**src/rtl/irq_controller.sv**
```systemverilog
// Memory-mapped interrupt controller: registered sources, per-source level/edge
// mode, enable mask, fixed priority (bit 0 highest) and an atomic claim register.
module irq_controller #(
   parameter int NUM_SRC = 8
) (
   input  logic               clk,
   input  logic               resetq,
   input  logic               select,
   input  logic [2:0]         addr,
   input  logic [3:0]         we,
   input  logic               rd,
   input  logic [31:0]        wdata,
   output logic [31:0]        rdata,
   input  logic [NUM_SRC-1:0] irq_in,
   output logic               irq_out
);

   localparam logic [2:0] A_RAW     = 3'd0;
   localparam logic [2:0] A_PENDING = 3'd1;
   localparam logic [2:0] A_ENABLE  = 3'd2;
   localparam logic [2:0] A_EDGE    = 3'd3;
   localparam logic [2:0] A_SET     = 3'd4;
   localparam logic [2:0] A_CLAIM   = 3'd5;

   // Internal state is held 32 bits wide; bits at or above NUM_SRC are forced
   // to zero so they read 0 and ignore writes.
   localparam logic [31:0] SRC_MASK = (NUM_SRC >= 32) ? 32'hFFFF_FFFF
                                    : 32'((64'd1 << NUM_SRC) - 64'd1);

   logic [31:0] r_raw;
   logic [31:0] r_epend;
   logic [31:0] r_enable;
   logic [31:0] r_edge;
   logic [31:0] r_rdata;
   logic        r_irq;

   logic [31:0] w_in;
   logic [31:0] w_lanes;
   logic [31:0] w_wmask;
   logic [31:0] w_rise;
   logic [31:0] w_pend;
   logic [31:0] w_act;
   logic [31:0] w_onehot;
   logic [4:0]  w_idx;
   logic        w_valid;
   logic        w_wr;
   logic        w_rd;
   logic        w_claim;
   logic [31:0] w_enable_nx;
   logic [31:0] w_edge_nx;
   logic [31:0] w_set;
   logic [31:0] w_clr;
   logic [31:0] w_epend_nx;
   logic [31:0] w_rd_mux;

   always_comb begin
      w_in = '0;
      w_in[NUM_SRC-1:0] = irq_in;
   end

   assign w_wr    = select & (we != 4'b0000);
   assign w_rd    = select & rd;
   assign w_lanes = {{8{we[3]}}, {8{we[2]}}, {8{we[1]}}, {8{we[0]}}};
   assign w_wmask = w_lanes & SRC_MASK;

   assign w_rise  = w_in & ~r_raw;
   assign w_pend  = (r_edge & r_epend) | (~r_edge & r_raw);
   assign w_act   = w_pend & r_enable;
   assign w_valid = |w_act;

   // Scan from the top so the last hit, the lowest index, wins.
   always_comb begin
      w_onehot = '0;
      w_idx    = '0;
      for (int i = 31; i >= 0; i--) begin
         if (w_act[i]) begin
            w_onehot    = '0;
            w_onehot[i] = 1'b1;
            w_idx       = 5'(i);
         end
      end
   end

   assign w_enable_nx = (w_wr && addr == A_ENABLE)
                      ? ((r_enable & ~w_wmask) | (wdata & w_wmask)) : r_enable;
   assign w_edge_nx   = (w_wr && addr == A_EDGE)
                      ? ((r_edge & ~w_wmask) | (wdata & w_wmask)) : r_edge;

   assign w_claim = w_rd && (addr == A_CLAIM) && w_valid;

   // Clear sources: W1C, mode change, edge-mode claim. Set sources override them.
   assign w_set = w_rise
                | ((w_wr && addr == A_SET) ? (wdata & w_wmask & r_edge) : 32'h0);
   assign w_clr = ((w_wr && addr == A_PENDING) ? (wdata & w_wmask & r_edge) : 32'h0)
                | (r_edge ^ w_edge_nx)
                | (w_claim ? (w_onehot & r_edge) : 32'h0);
   assign w_epend_nx = ((r_epend & ~w_clr) | w_set) & SRC_MASK;

   always_comb begin
      w_rd_mux = '0;
      case (addr)
         A_RAW:     w_rd_mux = r_raw;
         A_PENDING: w_rd_mux = w_pend;
         A_ENABLE:  w_rd_mux = r_enable;
         A_EDGE:    w_rd_mux = r_edge;
         A_CLAIM:   w_rd_mux = {w_valid, 26'b0, w_idx};
         default:   w_rd_mux = '0;
      endcase
   end

   always_ff @(posedge clk) begin
      if (!resetq) begin
         r_raw    <= '0;
         r_epend  <= '0;
         r_enable <= '0;
         r_edge   <= '0;
         r_rdata  <= '0;
         r_irq    <= 1'b0;
      end else begin
         r_raw    <= w_in;
         r_epend  <= w_epend_nx;
         r_enable <= w_enable_nx;
         r_edge   <= w_edge_nx;
         r_irq    <= w_valid;
         if (w_rd) begin
            r_rdata <= w_rd_mux;
         end
      end
   end

   assign rdata   = r_rdata;
   assign irq_out = r_irq;

endmodule

```
**config.mk**
```make
export PLATFORM = asap7
export DESIGN_NAME = irq_controller
export DESIGN_NICKNAME = d
export VERILOG_FILES = /design/src/rtl/irq_controller.sv
export SDC_FILE = /design/constraint.sdc
export NUM_CORES = 1
export LEC_CHECK = 0
export CAP_MARGIN = 20
export CORE_MARGIN = 3
export CORE_UTILIZATION = 55
export CORNER = BC
export DETAILED_ROUTE_END_ITERATION = 8
export DONT_BUFFER_PORTS = 1
export PLACE_DENSITY = 0.81
export RECOVER_POWER = 50
export REMOVE_ABC_BUFFERS = 1
export SYNTH_ARGS = -nofsm -noshare
export SYNTH_HDL_FRONTEND = slang
export SYNTH_SLANG_ARGS = --single-unit
```
**constraint.sdc**
```tcl
# times in ps, capacitances in fF
create_clock -name clk -period 270 [get_ports clk]
set_clock_uncertainty 20 [all_clocks]
set_input_delay 54 -clock clk [delete_from_list [all_inputs] [get_ports clk]]
set_output_delay 54 -clock clk [all_outputs]
set_load 1 [all_outputs]
```
## After elaboration in Yosys (flattened, before gate mapping)

Cells that the tools add are included.

- Register bits after elaboration: 113
- Word-level logic and storage cells: 112
- Bits of input ports: 51
- Output and inout bits: 33

- Mux-type cells: 68
- Bitwise gates (word level): 24
- Reductions and logical operators: 9
- Equality and inequality tests: 5

Operators with widths:

| operator | count |
|---|---|
| 2-to-1 mux 8 bit | 34 |
| 2-to-1 mux 5 bit | 32 |
| one-hot mux 32 bit (5 select lines) | 1 |
| AND 32 bit | 3 |
| AND 32 x 8 -> 32 bit | 3 |
| OR 32 bit | 3 |
| AND 8 bit | 4 |
| 2-to-1 mux 32 bit | 1 |
| NOT 32 bit | 1 |
| NOT 8 -> 32 bit | 1 |
| OR 8 bit | 4 |
| OR reduction 32 bit | 1 |
| NOT 8 bit | 2 |
| bitwise XOR 8 bit | 1 |
| == test 3 x 2 -> 1 bit, second input constant | 2 |
| == test 3 bit, second input constant | 2 |
| logical AND 1 bit | 6 |
| nonzero test 4 bit | 1 |
| == test 3 x 1 -> 1 bit, second input constant | 1 |
| logical NOT 3 bit | 1 |
| AND 1 bit | 2 |

## Logic depth before layout (Yosys ltp)

Gate-level depths: netlist of run 1.

- Depth in word-level cells: 41
- Gate-level depth with buffers: 9
- Gate-level depth less buffers: 5

## Worst setup path before layout of run 1

Ideal clock, no wire load.

- Path kind: input to register
- From: input addr[1]
- To: register r_enable[5]
- Stages: 9
- Arrival time: 202.3 ps
- Slack: 32.6 ps
- Data required time: 234.8 ps
- Path through: BUFx3 > INVx3 > OR3x1 > BUFx3 > OR2x2 > BUFx4f > BUFx3 > NAND2x1 > OA211x2

- Cells in the longest elaborated chain, start to end: 2

RTL lines:

| item | line | RTL |
|---|---|---|
| start, declared | 9 | `input logic [2:0] addr,` |
| == test 3 x 2 -> 1 bit | 84 | `assign w_enable_nx = (w_wr && addr == A_ENABLE)` |
| logical AND 1 bit | 84 |  |
| end signal, assigned | 122 | `r_enable <= w_enable_nx;` |
| end, declared | 32 | `logic [31:0] r_enable;` |

No other way between the ends.
A chain may end at the register's enable or synchronous reset.

## Final worst setup path of run 1

- From: register r_edge[2]
- To: register r_epend[4]

- Cells in the longest elaborated chain, start to end: 13

RTL lines:

| item | line | RTL |
|---|---|---|
| start, declared | 33 | `logic [31:0] r_edge;` |
| start signal, assigned | 123 | `r_edge <= w_edge_nx;` |
| NOT 32 bit | 67 | `assign w_pend = (r_edge & r_epend) \| (~r_edge & r_raw);` |
| AND 32 x 8 -> 32 bit | 67 |  |
| OR 32 bit * | 67 |  |
| AND 32 bit * | 68 | `assign w_act = w_pend & r_enable;` |
| 2-to-1 mux 8 bit (3 in a row) | 76 | `if (w_act[i]) begin` |
| AND 8 bit | 96 | `\| (w_claim ? (w_onehot & r_edge) : 32'h0);` |
| 2-to-1 mux 8 bit * | 96 |  |
| OR 8 bit * | 96 |  |
| NOT 8 bit * | 97 | `assign w_epend_nx = ((r_epend & ~w_clr) \| w_set) & SRC_MASK;` |
| AND 8 bit * | 97 |  |
| OR 8 bit * | 97 |  |
| end signal, assigned | 121 | `r_epend <= w_epend_nx;` |
| end, declared | 31 | `logic [31:0] r_epend;` |

Mark *: on every way between the ends. The rest lies on a longest branch, timed or not.

==> results of run 1 <==
==> routing by layer <==
| layer | wire, um | up-vias | share of wire | GRT usage |
|---|---|---|---|---|
| M6 | 0 | 0 | 0 | 0 |
| M4 | 129 | 44 | 0.14 | 0.02747 |
| M7 | 0 | - | 0 | 0 |
| M3 | 430 | 223 | 0.46 | 0.1010 |
| M5 | 64 | 0 | 0.068 | 0.02240 |
| M1 | - | 1171 | - | - |
| M2 | 314 | 1630 | 0.33 | 0.1069 |
==> flip-flops by register name (all words and copies together), names as in the netlist <==
| signal | cells |
|---|---|
| irq_out | 1 |
| r_enable | 8 |
| r_epend | 8 |
| r_edge | 8 |
| rdata | 9 |
| r_raw | 8 |
==> placed cells by master, fill, tap and decap left out, types with 6 or more instances in the layout <==
| cell type | n |
|---|---|
| OR2x2 | 7 |
| OA211x2 | 40 |
| OAI22x1 | 8 |
| AND2x2 | 18 |
| OR3x4 | 6 |
| OA21x2 | 16 |
| AOI211x1 | 7 |
| AND4x1 | 8 |
| INVx1 | 42 |
| OR3x1 | 13 |
| BUFx2 | 32 |
| DFFHQNx1 | 42 |
| TIELOx1 | 23 |
| NAND2x1 | 24 |
| AO32x1 | 8 |
| AO21x1 | 18 |
==> layout make-up <==
cell class / instances / share of cell area
clock buffers: 8 / 0.01860
tie cells: 23 / 0.02377
inverters: 44 / 0.04650
well taps: 60 / 0.04134
multi-input cells: 203 / 0.5315
flip-flops and latches: 42 / 0.2894
repair buffers: 28 / 0.04891
==> metrics by stage <==
stage	hold WS [ps]	setup WS, ps
2_1_floorplan	32.50	41.62
3_3_place_gp	35.46	43.17
3_5_place_dp	35.19	42.19
4_1_cts	0.08478	48.53
5_1_grt	0.5904	40.37
6_report	2.134	45.73
==> report_power, final <==
part           internal (mW)  switching (mW)  total (mW)  leakage [nW]
sequential             0.249          0.0121       0.261          6.76
clock                 0.0637          0.0791       0.143         0.576
combinational         0.0483          0.0412      0.0895          18.8
total                  0.361           0.132       0.493          26.1
==> Yosys cell counts (2+ instances only) <==
| library cell | n | area, um2 |
|---|---|---|
| OA211x2 | 40 | 4.666 |
| INVx3 | 2 | 0.1458 |
| OR4x2 | 2 | 0.2333 |
| NAND2x1 | 24 | 2.100 |
| AND4x1 | 8 | 0.8165 |
| AND3x1 | 3 | 0.2624 |
| BUFx3 | 4 | 0.3499 |
| OR4x1 | 5 | 0.5103 |
| AOI211x1 | 7 | 1.225 |
| DFFHQNx1 | 42 | 12.25 |
| AND2x2 | 18 | 1.575 |
| AO21x1 | 18 | 1.575 |
| OR2x2 | 7 | 0.6124 |
| OR5x1 | 2 | 0.2333 |
| OA21x2 | 16 | 1.633 |
| OR3x4 | 6 | 0.7873 |
| OA31x2 | 2 | 0.4374 |
| NOR2x1 | 4 | 0.3499 |
| OAI22x1 | 8 | 1.166 |
| OR3x1 | 13 | 1.137 |
| AO32x1 | 8 | 0.9331 |
| INVx1 | 41 | 1.793 |
| AO211x2 | 5 | 1.166 |
| BUFx2 | 32 | 2.333 |
==> worst max-delay path, delay by kind of cell, from the launching register on <==
family / cells / cell delay (ps)
AO/OA/AOI/OAI: 2 / 51
buffers and inverters: 1 / 25
flip-flops: 1 / 51
AND/OR/NAND/NOR: 2 / 75
==> what timing repair did <==
item                                   4_1_cts  5_1_grt
hold buffers                                20        3
endpoints found under the hold margin       17        3
gates resized for setup                      0        0
setup endpoints to repair                    0        0
==> logic make-up after synthesis <==
kind of cell           count (synthesis)  synth area share
other                                  1          0.001101
XOR/XNOR                               1          0.004037
AO/OA/AOI/OAI                        108            0.3398
AND/OR/NAND/NOR                       94            0.2224
flip-flops                            42            0.3083
buffers and inverters                 82            0.1244
==> worst paths after layout <==
path	startpoint	to	cells after the start
setup / recovery	r_edge[2]	r_epend[4]	5
hold / removal	irq_in[3]	r_raw[3]	2
setup reg to reg	r_edge[2]	r_epend[4]	5
hold reg to reg	rdata[5]	rdata[5]	2
==> flow_summary.ini, run 1 <==
[timing]
fin_crit_sh = 0.8306
worst_pin_slew_ps = 58.73
fin_crit_ps = 224.3
fmax_ghz = 4.459
drv_slew = 0
setup_viol = 0
hold_viol_final = 0
tns_ps = 0
rsz0062_at_grt = false
relSlewSlack = 0.8165

[setup_path]
critPathMaxStageDelay_ps = 51
crit_chain = INVx1, AOI211x1, OR4x1, OR5x1, OA211x2
r2r_slack_ps = 46
critPathLaunchType = flop
crit_slowest_cell = DFFHQNx1
required_ps = 290
critPathArrivalTime_ps = 244
crit_fanout = 6
end_kind = flop
critPathKind = reg2reg

[synthesis]
synth.avg_cell_area_um2 = 0.1211
async_flop_share = 0
syn-cell-area_um2 = 39.73
synth_seq_cells = 42
yosysSeqAreaShare = 0.3083
ys_warn_count = 1
synth.distinct_cells = 35
ys.flop_type = DFFHQNx1
syn_inst = 328

[die]
core-area_um2 = 68.23
die_h_um = 14.50
ios = 84
dieArea_um2 = 210.2
start_util = 0.5823
die_width_um = 14.50
rows = 30

[global_routing]
grt_pass1_wl_um = 1443
grt_use_total = 0.05283
grt_pass1_vias = 2808
overflow = 0
grt_max_degree = 46

[clock_network]
cts_max_level = 2
cts_setup_buffers = 0
cts_buffers = 5
ctsLongestPathBuffers = 2
clkLatencyLatePin_ps = 42
path_clk_slew_ps = 31
cts_tree = done
cts_root_buf = BUFx2
clkSinkCount = 42

[final_layout]
syn2layout_area_growth_pct = 6.533
final_cells = 408
fin_nets = 398
regArea_um2 = 12.25
diodes = 0
num-fill-cells = 367
multi_input_area_um2 = 22.50
drive_gt1_frac = 0.3994
final_core_util = 0.6203
postLayoutCellArea_um2 = 42.33

[routing]
drtIter0Drc = 109
routed_wl_um = 939
drc = 0
vias_per_cell = 7.520
wl_per_cell_um = 2.301
drt-pass1-iter-count = 4
drtAntennaViolNets = 0
vias = 3068

[placement]
numPortBuffers = 0
placed_cells = 377
routabilityCongestion = 0.5674
dpl.hpwl_um = 698.6
placed_area_um2 = 39.93

[power]
p_leak_nw = 26.12
powerDensity_nw_per_um2 = 11650
power_uw = 493.2
irDropWorstVdd_mv = 2.423

[worst_hold_path]
hold_class = in2reg

[run_status]
outcome = finished, final reports clean

[job]
cap_violations = 0
No activity file was read; power rests on OpenSTA's default activity.
==> run 2: changes to the inputs <==
--- a/config.mk
+++ b/config.mk
@@ -11,7 +11,7 @@
 export CORNER = BC
 export DETAILED_ROUTE_END_ITERATION = 8
 export DONT_BUFFER_PORTS = 1
-export PLACE_DENSITY = 0.81
+export PLACE_DENSITY = 0.84
 export RECOVER_POWER = 50
 export REMOVE_ABC_BUFFERS = 1
 export SYNTH_ARGS = -nofsm -noshare
==> constraint.sdc (replaced) <==
# times in ps, capacitances in fF
create_clock -name clk -period 188 [get_ports clk]
set_clock_uncertainty 20 [all_clocks]
set_input_delay 37.6 -clock clk [delete_from_list [all_inputs] [get_ports clk]]
set_output_delay 37.6 -clock clk [all_outputs]
set_load 1 [all_outputs]
==> flow_summary.ini, run 2 (synthesis results as in run 1) <==
[run_status]
outcome = finished, violations left
violations = setup timing

[setup_path]
critPathTopFamily = simple AND/OR/NAND/NOR gates
r2r_slack_ps = -4
path_buf_inv = 2
critPathLaunchType = flop
end_kind = flop
critPathMaxStageDelay_ps = 48
crit_slowest_cell = DFFHQNx1
critPathArrivalTime_ps = 213
crit_fanout = 4
cpMostUsedCell = OR4x1
critPathKind = reg2reg
required_ps = 209
r2r_start = r_edge[2]
crit_chain = INVx1, AOI211x1, OR4x1, BUFx3, OR4x1, AO21x1
ff2ff_path_depth = 6
r2r-end = r_epend[7]

[final_layout]
final_cells = 479
regArea_um2 = 12.25
syn2layout_area_growth_pct = 21.03
diodes = 0
multi_input_area_um2 = 22.50
drive_gt1_frac = 0.4988
final_cell_mix = 53 x BUFx2, 53 x BUFx3, 43 x INVx1
largest_reg_flops = 9
num-fill-cells = 376
fin_nets = 470

[clock_network]
path_clk_slew_ps = 27
cts_root_buf = BUFx2
cts_buffers = 5
cts_max_level = 2
ctsLongestPathBuffers = 2
clkSinkCount = 42
clkLatencyLatePin_ps = 41
cts_tree = done

[die]
die_h_um = 14.50
die_width_um = 14.50
start_util = 0.5823
dieArea_um2 = 210.2
ios = 84
rows = 30
core-area_um2 = 68.23

[worst_hold_path]
hold_class = in2reg
min_from = irq_in[4]
hold_end = r_raw[4]
whs_path_depth = 3

[global_routing]
grt_pass1_vias = 3158
grt_use_total = 0.05826
grt_pass1_wl_um = 1585
overflow = 0
grt_max_degree = 47

[placement]
placed_cells = 426
dpl.hpwl_um = 785.1
numPortBuffers = 0
routabilityCongestion = 0.5670

[job]
cap_violations = 0

[routing]
drt-pass1-iter-count = 4
vias_per_cell = 7.077
vias = 3390
wl_per_cell_um = 2.163
drtAntennaViolNets = 0
routed_wl_um = 1036
drtIter0Drc = 78
drc = 0

[power]
p_leak_nw = 32.73
power.internal_uw = 501.7
irDropWorstVdd_mv = 3.646
powerDensity_nw_per_um2 = 14530
clkPwrFrac = 0.225
comb_power_share = 0.244
power_frac_seq = 0.531
switchingPower_uw = 196.8
switching_share = 0.2817
power_uw = 698.6

[timing]
finalWorstSetupSlack_ps = -4.223
fmax_ghz = 5.202
fin_crit_ps = 192.2
worst_pin_slew_ps = 112.8
relSlewSlack = 0.6475
setup_viol = 4
drv_slew = 0
hold_viol_final = 0
fin_crit_sh = 1.022
rsz0062_at_grt = true
==> run 2: changes by cell type in the layout (fill, tap and decap cells not counted) <==
cell    delta
BUFx2     +21
BUFx6f     +1
BUFx4f     -1
BUFx3     +51
INVx3      -1
INVx1      +1
BUFx12     -1
==> run 2: final cells by class <==
type / instances / share of cell area
inverters: 44 / 0.04033
repair buffers: 100 / 0.1692
tie cells: 23 / 0.02092
clock buffers: 7 / 0.01061
flip-flops and latches: 42 / 0.2547
well taps: 60 / 0.03639
multi-input cells: 203 / 0.4679
==> run 2: how the worst max path moves through the flow <==
| stage | from | to | slack, ps | cells past startpoint |
|---|---|---|---|---|
| finish | r_edge[2] | r_epend[7] | -4 | 6 |
| global route | r_edge[3] | r_epend[7] | -8 | 6 |
| CTS | r_edge[3] | r_epend[5] | -4 | 6 |
| detailed placement | r_edge[1] | r_epend[7] | -14 | 6 |
| global placement | we[0] | r_epend[3] | -13 | 5 |
| floorplan | r_edge[3] | r_epend[4] | -33 | 5 |
==> run 2: per-layer routing <==
metal / track usage / vias up / wire, um
M7: 0 / - / 0
M6: 0 / 0 / 0
M5: 0.02164 / 4 / 62
M4: 0.03288 / 47 / 167
M3: 0.1140 / 258 / 474
M2: 0.1153 / 1767 / 332
M1: - / 1314 / -
==> run 2: worst reg2reg max path: stages (launching register included) <==
cell      delay, ps
DFFHQNx1         48
INVx1            14
AOI211x1         18
OR4x1            35
BUFx3            19
OR4x1            24
AO21x1           16
==> run 2: repair_timing <==
item / CTS / global route
gates resized for setup: 0 / 0
hold buffers: 39 / 4
endpoints found under the setup margin: 5 / 5
endpoints found under the hold margin: 41 / 4
setup buffers: 1 / 2
pin swaps: 1 / 4
==> run 2: through the flow <==
stage | utilization | cell area [um2] | hold WS [ps] | setup WS (ps) | TNS, ps
global route | 0.7047 | 48.08 | 0.04943 | -8.461 | -34.31
floorplan | - | 37.75 | 17.83 | -33.09 | -144.5
detailed placement | 0.6489 | 44.28 | 20.90 | -14.17 | -90.79
finish | 0.7047 | 48.08 | 0.7854 | -4.223 | -11.42
CTS | 0.6994 | 47.72 | 0.02358 | -3.708 | -11.04
global placement | 0.6489 | 44.28 | 20.82 | -13.01 | -69.49
==> run 2: power groups by stage <==
| stage | sequential (mW) | combinational, mW | clock [mW] |
|---|---|---|---|
| after floorplan | 0.385 | 0.106 | 0 |
| after global placement | 0.383 | 0.141 | 0 |
| after detailed placement | 0.384 | 0.144 | 0 |
| after CTS | 0.371 | 0.167 | 0.157 |
| after global routing | 0.373 | 0.178 | 0.168 |
| final | 0.371 | 0.171 | 0.157 |
